### config.mk
export PLATFORM = asap7
export DESIGN_NAME = sup_ram_mar_p
export DESIGN_NICKNAME = d
export VERILOG_FILES = /design/src/rtl/sup_ram_mar_p.sv
export SDC_FILE = /design/constraint.sdc
export NUM_CORES = 1
export LEC_CHECK = 0
export ABC_AREA = 1
export ABC_CLOCK_PERIOD_IN_PS = 410
export BUFFER_PORTS_ARGS = -buffer_cell BUFx2_ASAP7_75t_R
export CORE_MARGIN = 1
export CORE_UTILIZATION = 45
export CORNER = TC
export CTS_BUF_LIST = BUFx4_ASAP7_75t_R BUFx8_ASAP7_75t_R BUFx16f_ASAP7_75t_R
export DETAILED_ROUTE_END_ITERATION = 10
export PLACE_DENSITY = 0.64
export SYNTH_ARGS = -nofsm -noshare
export SYNTH_HDL_FRONTEND = slang
export SYNTH_SLANG_ARGS = --single-unit
### constraint.sdc
# times in ps, capacitances in fF
create_clock -name clk -period 410 [get_ports clk]
set_clock_uncertainty 15 [all_clocks]
set_input_delay 61.5 -clock clk [delete_from_list [all_inputs] [get_ports clk]]
set_output_delay 61.5 -clock clk [all_outputs]
set_load 0.5 [all_outputs]
### src/rtl/sup_ram_mar_p.sv
// SUP-1 memory plus address register: parametrised RAM with post-incrementing MAR,
// front-panel programming port, hardware clear sequencer and sticky ri/ro conflict flag.
module sup_ram_mar_p #(
   parameter int                DATA_W   = 8,
   parameter int                ADDR_W   = 4,
   parameter logic [DATA_W-1:0] INIT_VAL = '0
) (
   input  logic              clk,
   input  logic              rst,
   input  logic [DATA_W-1:0] bus_in,
   output logic [DATA_W-1:0] bus_out,
   output logic              bus_oe,
   input  logic              mi,
   input  logic              ri,
   input  logic              ro,
   input  logic              mar_inc,
   input  logic              clr_req,
   input  logic              prog_en,
   input  logic [ADDR_W-1:0] prog_addr,
   input  logic [DATA_W-1:0] prog_data,
   input  logic              prog_we,
   output logic [ADDR_W-1:0] mar_q,
   output logic              ready,
   output logic              err
);

   localparam int DEPTH = 2**ADDR_W;

   typedef enum logic {ST_CLEAR, ST_IDLE} state_t;

   state_t            r_state;
   logic [ADDR_W-1:0] r_ptr;
   logic [ADDR_W-1:0] r_mar;
   logic              r_err;
   logic [DATA_W-1:0] r_mem [DEPTH];

   logic              w_memWe;
   logic [ADDR_W-1:0] w_memAddr;
   logic [DATA_W-1:0] w_memData;
   logic              w_oe;

   // Single write port shared by the clear sequencer, the programming port and the bus.
   always_comb begin
      w_memWe   = 1'b0;
      w_memAddr = r_mar;
      w_memData = bus_in;
      if (r_state == ST_CLEAR) begin
         w_memWe   = 1'b1;
         w_memAddr = r_ptr;
         w_memData = INIT_VAL;
      end else if (clr_req) begin
         w_memWe   = 1'b0;
      end else if (prog_en) begin
         w_memWe   = prog_we;
         w_memAddr = prog_addr;
         w_memData = prog_data;
      end else begin
         w_memWe   = ri & ~ro;
      end
   end

   // Storage is deliberately not reset; the clear sequencer is the only initialiser.
   always_ff @(posedge clk) begin
      if (w_memWe) begin
         r_mem[w_memAddr] <= w_memData;
      end
   end

   always_ff @(posedge clk or negedge rst) begin
      if (!rst) begin
         r_state <= ST_CLEAR;
         r_ptr   <= '0;
         r_mar   <= '0;
         r_err   <= 1'b0;
      end else begin
         case (r_state)
            ST_CLEAR: begin
               r_ptr <= r_ptr + 1'b1;
               if (r_ptr == '1) begin
                  r_state <= ST_IDLE;
               end
            end
            ST_IDLE: begin
               if (clr_req) begin
                  r_state <= ST_CLEAR;
                  r_ptr   <= '0;
               end else if (!prog_en) begin
                  if (ri && ro) begin
                     r_err <= 1'b1;
                  end
                  // A same-cycle load takes precedence over the increment.
                  if (mi) begin
                     r_mar <= bus_in[ADDR_W-1:0];
                  end else if (mar_inc) begin
                     r_mar <= r_mar + 1'b1;
                  end
               end
            end
            default: begin
               r_state <= ST_CLEAR;
               r_ptr   <= '0;
            end
         endcase
      end
   end

   assign w_oe    = (r_state == ST_IDLE) & ~prog_en & ro & ~ri;
   assign bus_oe  = w_oe;
   assign bus_out = w_oe ? r_mem[r_mar] : '0;
   assign mar_q   = r_mar;
   assign ready   = (r_state == ST_IDLE);
   assign err     = r_err;

endmodule
==> reports/results.txt, run 1 <==
Worst VDD drop: 9.00 mV
Max stage delay cell, worst path: DFFASRHQNx1
worst-skew pair later-pin latency: 111 ps
violated checks: setup timing
final worst slack: -18.9 ps
share of cells above drive strength 1: 21.1%
Initial Util: 45.5%
vias per cell: 7.24
Die Y: 19.4 um
RD Place Congestion: 0.535
final hold viol count: 0
first-iteration detailed-routing DRC count: 135
WP buf/inv: 3
WL M3: 1490 um
XOR/XNOR share of the synthesized area: 0%
top_reg_cell synth: DFFHQNx1
CORE AREA: 300 um2
max-slew violations: 0
Worst Setup End Kind: output port
area leader, netlist: DFFHQNx1
largest net degree at the start of global routing: 36
most frequent cells after synthesis: 152 x INVx1, 128 x DFFHQNx1, 125 x NAND2x1
Seq/Total Area, Yosys: 30.1%
CTS H-tree depth: 4
largest family of logic cells by synthesized area: simple AND/OR/NAND/NOR gates
leading cell type by number of instances after synthesis: INVx1
ANT nets after route: 0
Final min period: 429 ps
Worst-path clk slew: 14 ps
global-route wire length before repair: 4560 um
Synth Instances: 1,083
Hold Worst Slack: 4.71 ps
endpoints failing setup: 8
RSZ-0062 raised after global routing: yes
compound-cell area share of the yosys netlist: 25.4%
post-synthesis simple-gate area fraction: 33.2%
row cnt: 64
Syn Area/Cell: 0.126 um2
CTS Buf Count: 17
fmax: 2.33 GHz
Area Overhead vs Synth: 11.8%
placed instance count: 1,214
Netlist cell types: 29
Num Clock Sinks: 138
M4 Wirelength: 255 um
Total GRT Usage: 9.63%
max cap viols: 0
wirelength, routed: 2930 um
Syn. warnings: 1
Cell Chain, Critical Path: BUFx6f, BUFx12f, AO21x1, AO21x1, AOI21x1, OAI21x1, AOI21x1, BUFx3
uppermost layer routed: M5
CP delay by family, top: compound AO/OA/AOI/OAI gates
Avg WL per Cell: 2.29 um
routed vias: 9,255
Max stage delay on crit path: 60 ps
Die X: 19.4 um
die area: 377 um2
normalized max-slew margin: 57.3%
vias in the first global route: 8,446
gr ovfl total: 0
Hold Path Class: input port to register
P_leak: 131 nW
synthesized flop and latch total: 138
Post-synth ARST share: 7.25%
Worst EP required: 334 ps
Nets: 1,168
slew at the pin closest to its max-slew limit: 137 ps
final non-filler cell total: 1,279
Critical Path Fanout Max: 27
status: complete, but fails checks
Ports: 44
drc violations: 0
n_diodes: 0
critical path class: register to output port
Worst Setup Start Kind: register
synth top area cells: DFFHQNx1 27%, NAND3x1 12%, OAI21x1 10%
DRT Pass-1 Iters: 4
Clk Tree Root Cell: BUFx4
fin crit share: 105%
hpwl dp: 1800 um
DRT M2 WL: 1140 um
P per Cell Area: 21,100 mW/mm2
adder-cell area share of the yosys netlist: 0%
CTS tree: done
clk buf depth: 2
Synth Cell Area: 136 um2
# port buffers: 43
Synth top area share: 27.4%
Worst Path Arrival: 352 ps
-- path summary, 6_finish.rpt --
| kind | depth (start not counted) | slack (ps) | endpoint | start |
|---|---|---|---|---|
| min reg2reg | 3 | 48 | r_mem[15][2] | r_mem[15][2] |
| max reg2reg | 9 | 27 | r_mem[12][5] | ready |
| max | 8 | -19 | bus_out[1] | mar_q[0] |
| min | 5 | 5 | mar_q[0] | mar_inc |
| min in group asynchronous | 6 | 11 | r_ptr[2] | rst |
| max in group asynchronous | 6 | 338 | mar_q[2] | rst |
-- kinds of logic after synthesis --
logic type,after synthesis
and+or+nand+nor,365
AOI/OAI and AO/OA,325
buffers and inverters,254
DFF,138
other,1
-- flip-flops by register name (all words and copies together), names as in the netlist --
name / flops
err: 1
ready: 1
r_mem: 128
mar_q: 4
r_ptr: 4
-- per-stage QoR --
stage	area [um2]	setup TNS (ps)	power [mW]	utilization, %	setup slack (ps)
after global placement	141	0	2.60	47.1	29.2
final	153	-131	3.22	50.9	-18.9
after floorplan	137	0	2.37	-	77.7
after CTS	152	-90.4	3.23	50.9	-11.8
after global routing	153	-224	3.33	50.9	-29.8
after detailed placement	141	0	2.61	47.1	27.3
-- report_power, final --
part	total (mW)	internal, mW	switching (mW)	leakage, nW
clock	0.563	0.370	0.193	11.5
combinational	1.89	0.579	1.32	89.3
sequential	0.768	0.698	0.0698	30.3
-- repair_timing --
action	4_1_cts	5_1_grt
endpoints found under the setup margin	8	8
hold endpoints to repair	18	2
gates cloned	3	0
resized for setup	36	1
hold buffers	26	1
setup buffers	4	0
pin swaps	3	2
-- placed cells by master, fill, tap and decap left out, types with 21 or more instances in the layout --
| master | netlist | layout |
|---|---|---|
| AO21x1 | 104 | 104 |
| AOI21x1 | 79 | 79 |
| BUFx16f | 0 | 21 |
| BUFx2 | 58 | 65 |
| BUFx3 | 24 | 24 |
| BUFx6f | 13 | 27 |
| DFFHQNx1 | 128 | 128 |
| INVx1 | 152 | 150 |
| NAND2x1 | 125 | 123 |
| NAND2x2 | 48 | 50 |
| NAND3x1 | 98 | 98 |
| NOR2x1 | 45 | 45 |
| NOR3x1 | 33 | 33 |
| OAI21x1 | 120 | 120 |
-- layout make-up --
type	count	area (um2)
well taps	128	3.73
inverters	158	7.12
clock inverters	7	0.525
tie cells	10	0.437
flip-flops and latches	138	41.1
clock buffers	24	6.97
repair buffers	124	12.6
fillers	1524	147
multi-input cells	690	80.0
-- tightest hold or removal path, cell delays in order --
cell and delay, ps:
BUFx2 16, OAI21x1 12, INVx1 10, OA22x2 25
BUFx2 18
-- per-layer routing --
metal | vias to the layer above | global-route usage [%]
M7 | - | 0
M6 | 0 | 0
M5 | 0 | 1.77
M4 | 45 | 2.21
M3 | 495 | 19.9
M2 | 5141 | 22.6
M1 | 3574 | -
No activity file was read; power rests on OpenSTA's default activity.
==> run 2, diff against run 1 <==
ABC_CLOCK_PERIOD_IN_PS = 380   (was 410)
MAX_ROUTING_LAYER = M5   (was not set)
PLACE_DENSITY = 0.67   (was 0.64)
clock period = 380 ps   (was 410 ps; I/O delays follow)
==> run 2 against run 1 <==
Compared with the run above: the run still ends with setup timing unresolved; worst setup slack worse by 23 ps; via count increased by 0.79%; first-iteration DRC count is 13% lower; register-to-register slack worse by 17 ps; count of clock-buffer cells in the layout decreased by 3; design area rose by 0.88%; non-clock buffer count increased by 7; critical path depth is 1 higher; hold slack worse by 0.82 ps; cell count up 0.63%; sequential power rose by 7.7%; critical path type unchanged; largest power group unchanged.
==> reports/results.txt, run 2 (same netlist as run 1, synthesis figures left out) <==
Total GRT Usage: 12.4% (was 9.63%)
vias per cell: 7.25 (was 7.24)
Hold Path Class: input port to register (unchanged)
fmax: 2.37 GHz
max cap viols: 0 (unchanged)
P_leak: 133 nW (was 131 nW)
hpwl dp: 1750 um (was 1800 um)
Comb power frac: 58.9% (was 58.7%)
Top reg by flops: r_mem (unchanged)
drc violations: 0 (unchanged)
CTS Buf Count: 17 (unchanged)
Worst EP required: 308 ps (was 334 ps)
status: complete, but fails checks (unchanged)
Clk Tree Root Cell: BUFx4 (unchanged)
fin crit share: 111%
violated checks: setup timing (unchanged)
Die Y: 19.4 um (unchanged)
clock share of power: 17.4% (was 17.5%)
commonest non-fill, non-tap cell in the layout: INVx1 (unchanged)
CTS H-tree depth: 4 (unchanged)
endpoints failing setup: 8 (unchanged)
Critical Path Most Common Cell: AOI21x1
max-slew violations: 0 (unchanged)
Die X: 19.4 um (unchanged)
DRT Pass-1 Iters: 3 (was 4)
placed instance count: 1,215 (was 1,214)
ANT nets after route: 0 (unchanged)
Area Overhead vs Synth: 12.8% (was 11.8%)
sequential share of power: 23.7% (was 23.8%)
RSZ-0062 raised after global routing: yes (unchanged)
Final min period: 422 ps
critical path class: register to output port (unchanged)
clk buf depth: 2 (unchanged)
share of cells above drive strength 1: 21.4% (was 21.1%)
final hold viol count: 0 (unchanged)
global-route wire length before repair: 4530 um (was 4560 um)
CORE AREA: 300 um2 (unchanged)
Cell Chain, Critical Path: BUFx6f, INVx8, BUFx10, NAND2x1, AO21x1, AOI21x1, OAI21x1, AOI21x1, BUFx2 (was BUFx6f, BUFx12f, AO21x1, AO21x1, AOI21x1, OAI21x1, AOI21x1, BUFx3)
final non-filler cell total: 1,287 (was 1,279)
Max stage delay on crit path: 62 ps (was 60 ps)
Worst Setup Start Kind: register (unchanged)
routed vias: 9,328 (was 9,255)
Worst VDD drop: 9.63 mV (was 9.00 mV)
Worst-path clk slew: 15 ps (was 14 ps)
Nets: 1,175 (was 1,168)
row cnt: 64 (unchanged)
Max stage delay cell, worst path: DFFASRHQNx1 (unchanged)
wirelength, routed: 2940 um (was 2930 um)
final worst slack: -42.1 ps (was -18.9 ps)
n_diodes: 0 (unchanged)
Initial Util: 45.5% (unchanged)
Sw Share: 49.4% (was 49.0%)
Worst Setup End Kind: output port (unchanged)
slew at the pin closest to its max-slew limit: 126 ps (was 137 ps)
P_int: 1.76 mW (was 1.65 mW)
# port buffers: 43 (unchanged)
Avg WL per Cell: 2.29 um (about the same)
gr ovfl total: 0 (unchanged)
first-iteration detailed-routing DRC count: 118 (was 135)
normalized max-slew margin: 60.7% (was 57.3%)
Largest register FFs: 128 (unchanged)
Net Switching: 1.72 mW (was 1.58 mW)
P per Cell Area: 22,700 mW/mm2 (was 21,100 mW/mm2)
RD Place Congestion: 0.571 (was 0.535)
Critical Path Fanout Max: 7 (was 27)
Final Power: 3.49 mW (was 3.22 mW)
Worst Path Arrival: 350 ps (was 352 ps)
die area: 377 um2 (unchanged)
Ports: 44 (unchanged)
Place WS: 3.68 ps (was 27.3 ps)
largest net degree at the start of global routing: 34 (was 36)
worst-skew pair later-pin latency: 107 ps (was 111 ps)
CTS tree: done (unchanged)
Num Clock Sinks: 138 (unchanged)
most frequent cells in the layout: 151 x INVx1, 128 x DFFHQNx1, 125 x NAND2x1, 120 x OAI21x1, 104 x AO21x1 (was 150 x INVx1, 128 x DFFHQNx1, 123 x NAND2x1, 120 x OAI21x1, 104 x AO21x1)
vias in the first global route: 8,516 (was 8,446)
run 2: worst max-delay path: cells and delay by family (launching register included):
family / cells / cell delay (ps)
and+or+nand+nor: 1 / 10
AOI/OAI and AO/OA: 4 / 68
buffers and inverters: 4 / 97
DFF: 1 / 62
run 2: metal layers:
layer  part of all wire (%)  track usage (%)  vias to the layer above  routed length, um
M7                        0                -                        -                  0
M6                        0                -                        0                  0
M5                     0.61             1.25                        0                 18
M4                      9.3             1.76                       19                273
M3                       51             19.8                      505               1500
M2                       39             23.0                     5215               1150
M1                        -                -                     3589                  -
run 2: power groups by stage:
stage | Sequential (mW) | Clock [mW] | Combinational, mW
global placement | 0.845 | 0 | 1.93
global route | 0.835 | 0.624 | 2.14
finish | 0.827 | 0.606 | 2.05
detailed placement | 0.846 | 0 | 1.94
CTS | 0.827 | 0.610 | 2.04
floorplan | 0.834 | 0 | 1.73
run 2: cell type report:
cell class	instances	area [um2]
well taps	128	3.73
multi-input cells	690	79.9
inverters	158	7.13
fillers	1477	146
tie cells	10	0.437
clock inverters	11	1.37
flip-flops and latches	138	41.1
repair buffers	131	13.8
clock buffers	21	6.37
run 2: timing repair:
item	CTS	global route
endpoints found under the setup margin	8	8
resized for setup	32	8
endpoints found under the hold margin	18	0
pin swaps	2	4
hold buffers	29	0
setup buffers	4	0
gates cloned	4	3
run 2: worst paths after layout:
path	depth (start not counted)	startpoint	to	slack [ps]
setup / recovery	9	mar_q[0]	bus_out[3]	-42
setup reg to reg	9	ready	r_mem[11][6]	10
max in group asynchronous	6	rst	mar_q[1]	305
min in group asynchronous	6	rst	ready	14
hold / removal	4	clr_req	r_ptr[0]	4
hold reg to reg	3	r_mem[10][1]	r_mem[10][1]	48
run 2: metrics by stage:
step | util (%) | cell area (um2) | hold WS [ps] | TNS [ps]
floorplan | - | 137 | 20.8 | 0
detailed placement | 47.2 | 141 | 47.2 | 0
global route | 51.4 | 154 | 2.17 | -418
CTS | 51.1 | 153 | 3.42 | -314
global placement | 47.2 | 141 | 47.0 | 0
finish | 51.4 | 154 | 3.89 | -323
==> run 3, diff against run 2 <==
ABC_CLOCK_PERIOD_IN_PS = 455   (was 380)
PLACE_DENSITY = 0.64   (was 0.67)
clock period = 455 ps   (was 380 ps; I/O delays follow)
==> run 3 against run 2 <==
Compared with the run above: the run now ends clean; via count fell by 1.4%; core utilization is 0.84 points lower; worst setup slack improved by 50 ps; routed wire length increased by 1.3%; non-clock buffer count decreased by 21; first-iteration DRC count grew 12%; cell count decreased by 1.6%; power is 17% lower; sequential power down 17%; largest cell class unchanged; largest power group unchanged.
==> reports/results.txt, run 3 (same netlist as run 1, synthesis figures left out) <==
Worst Setup Start Kind: register (unchanged)
P per Cell Area: 19,100 mW/mm2 (was 22,700 mW/mm2)
ANT nets after route: 0 (unchanged)
Hold EP: mar_q[1] (was r_ptr[0])
share of cells above drive strength 1: 20.9% (was 21.4%)
max cap viols: 0 (unchanged)
P_leak: 128 nW (was 133 nW)
M4 Wirelength: 250 um (was 273 um)
RD Place Congestion: 0.580 (was 0.571)
Critical Path Start: mar_q[0] (unchanged)
CTS H-tree depth: 4 (unchanged)
most frequent cells in the layout: 150 x INVx1, 128 x DFFHQNx1, 120 x OAI21x1, 115 x NAND2x1, 104 x AO21x1 (was 151 x INVx1, 128 x DFFHQNx1, 125 x NAND2x1, 120 x OAI21x1, 104 x AO21x1)
Die Y: 19.4 um (unchanged)
Hold Path Class: input port to register (unchanged)
vias per cell: 7.26 (was 7.25)
normalized max-slew margin: 51.0% (was 60.7%)
fmax: 2.24 GHz
Register Area: 41.1 um2 (unchanged)
vias in the first global route: 8,444 (was 8,516)
n_diodes: 0 (unchanged)
Worst Hold Depth: 5 (was 4)
Max stage delay cell, worst path: DFFASRHQNx1 (unchanged)
finished layout cell area: 151 um2 (was 154 um2)
fin crit share: 98.2%
fill count: 1,542 (was 1,477)
Reg2Reg Capture Point: r_mem[7][0] (was r_mem[11][6])
Final Power: 2.88 mW (was 3.49 mW)
setup slack, reg-to-reg: 69 ps (was 10 ps)
Clk Tree Root Cell: BUFx4 (unchanged)
Critical Path Most Common Cell: AOI21x1 (unchanged)
Max stage delay on crit path: 66 ps (was 62 ps)
max-slew violations: 0 (unchanged)
CTS Buf Count: 17 (unchanged)
endpoints failing setup: 0 (was 8)
clk buf depth: 2 (unchanged)
critical path class: register to output port (unchanged)
Final min period: 447 ps
worst-skew pair later-pin latency: 108 ps (was 107 ps)
slew at the pin closest to its max-slew limit: 157 ps (was 126 ps)
Worst Setup End Kind: output port (unchanged)
CP delay by family, top: buffers and inverters (unchanged)
largest net degree at the start of global routing: 42 (was 34)
hold path start: mar_inc (was clr_req)
Top reg by flops: r_mem (unchanged)
DRT Pass-1 Iters: 4 (was 3)
Register-to-Register Path Depth: 8 (was 9)
Crit Reg-Reg Startpoint: mar_q[1] (was ready)
WP buf/inv: 4 (unchanged)
Worst Path Arrival: 364 ps (was 350 ps)
first-iteration detailed-routing DRC count: 132 (was 118)
Cell Chain, Critical Path: BUFx6f, INVx4, BUFx8, NAND2x1, AO21x1, AOI21x1, OAI21x1, AOI21x1, BUFx2 (was BUFx6f, INVx8, BUFx10, NAND2x1, AO21x1, AOI21x1, OAI21x1, AOI21x1, BUFx2)
Ports: 44 (unchanged)
CP Depth: 9 (unchanged)
Nets: 1,154 (was 1,175)
Largest register FFs: 128 (unchanged)
Worst EP required: 372 ps (was 308 ps)
hpwl dp: 1810 um (was 1750 um)
Worst-path clk slew: 14 ps (was 15 ps)
Critical Path Fanout Max: 6 (was 7)
commonest non-fill, non-tap cell in the layout: INVx1 (unchanged)
final hold viol count: 0 (unchanged)
Num Clock Sinks: 138 (unchanged)
Total GRT Usage: 12.4% (about the same)
Placed Area: 140 um2 (was 141 um2)
wirelength, routed: 2980 um (was 2940 um)
Area Overhead vs Synth: 11.0% (was 12.8%)
global-route wire length before repair: 4550 um (was 4530 um)
# port buffers: 43 (unchanged)
uppermost layer routed: M5 (unchanged)
Avg WL per Cell: 2.35 um (was 2.29 um)
status: finished, final reports clean (was complete, but fails checks)
drc violations: 0 (unchanged)
CORE AREA: 300 um2 (unchanged)
routed vias: 9,196 (was 9,328)
Initial Util: 45.5% (unchanged)
CTS tree: done (unchanged)
Worst VDD drop: 7.63 mV (was 9.63 mV)
WL M3: 1470 um (was 1500 um)
Die X: 19.4 um (unchanged)
die area: 377 um2 (unchanged)
gr ovfl total: 0 (unchanged)
DRT M2 WL: 1220 um (was 1150 um)
row cnt: 64 (unchanged)
footprint of the multi-input gates: 80.5 um2 (was 79.9 um2)
==> run 3: cell types whose count changed in the layout (fill, tap and decap cells not counted), sizes merged <==
cell	change
BUF	-19
INV	-2
==> run 3: tightest hold or removal path: cells and delay by family <==
family                 cells  cell delay (ps)
AND/OR/NAND/NOR            2               27
AO/OA/AOI/OAI              2               29
buffers and inverters      1               16
==> run 3: final cells by class <==
| cell class | instances | area share, % |
|---|---|---|
| flip-flops and latches | 138 | 27.2 |
| tie cells | 10 | 0.289 |
| clock buffers | 23 | 4.49 |
| inverters | 158 | 4.67 |
| repair buffers | 110 | 7.06 |
| multi-input cells | 690 | 53.2 |
| well taps | 128 | 2.47 |
| clock inverters | 9 | 0.674 |
==> run 3: power breakdown <==
group          internal, mW  switching [mW]
clock network         0.329           0.184
logic                 0.491            1.19
registers             0.628          0.0616
==> run 3: per-layer routing <==
layer  GRT usage (%)  up-vias
M7                 -        -
M6                 -        0
M5              1.38        0
M4              2.23       38
M3              19.4      437
M2              23.0     5174
M1                 -     3547
==> run 3: what timing repair did <==
| action | in CTS | in global routing |
|---|---|---|
| setup buffers | 2 | 2 |
| hold buffers | 18 | 0 |
| gates resized for setup | 4 | 30 |
| endpoints found under the setup margin | 8 | 8 |
| gates cloned | 0 | 5 |
| hold endpoints to repair | 18 | 0 |
| pin swaps | 0 | 5 |
==> run 3: worst max-delay path by stage <==
| stage | end | slack [ps] |
|---|---|---|
| floorplan | r_mem[12][0] | 123 |
| global placement | r_mem[10][3] | 46 |
| detailed placement | r_mem[10][3] | 43 |
| CTS | bus_out[2] | 0.3 |
| global route | bus_out[2] | -0.9 |
| finish | bus_out[3] | 8 |
==> run 3: through the flow <==
step | utilization [%] | hold WS, ps | setup WS [ps] | TNS [ps] | instances
finish | 50.5 | 4.42 | 8.16 | 0 | 1266
global route | 50.5 | 2.27 | -0.914 | -2.58 | 1266
CTS | 49.9 | 3.66 | 0.335 | 0 | 1261
detailed placement | 46.7 | 47.8 | 42.8 | 0 | 1209
global placement | 46.7 | 47.3 | 46.2 | 0 | 1209
floorplan | - | 32.1 | 123 | 0 | 1092
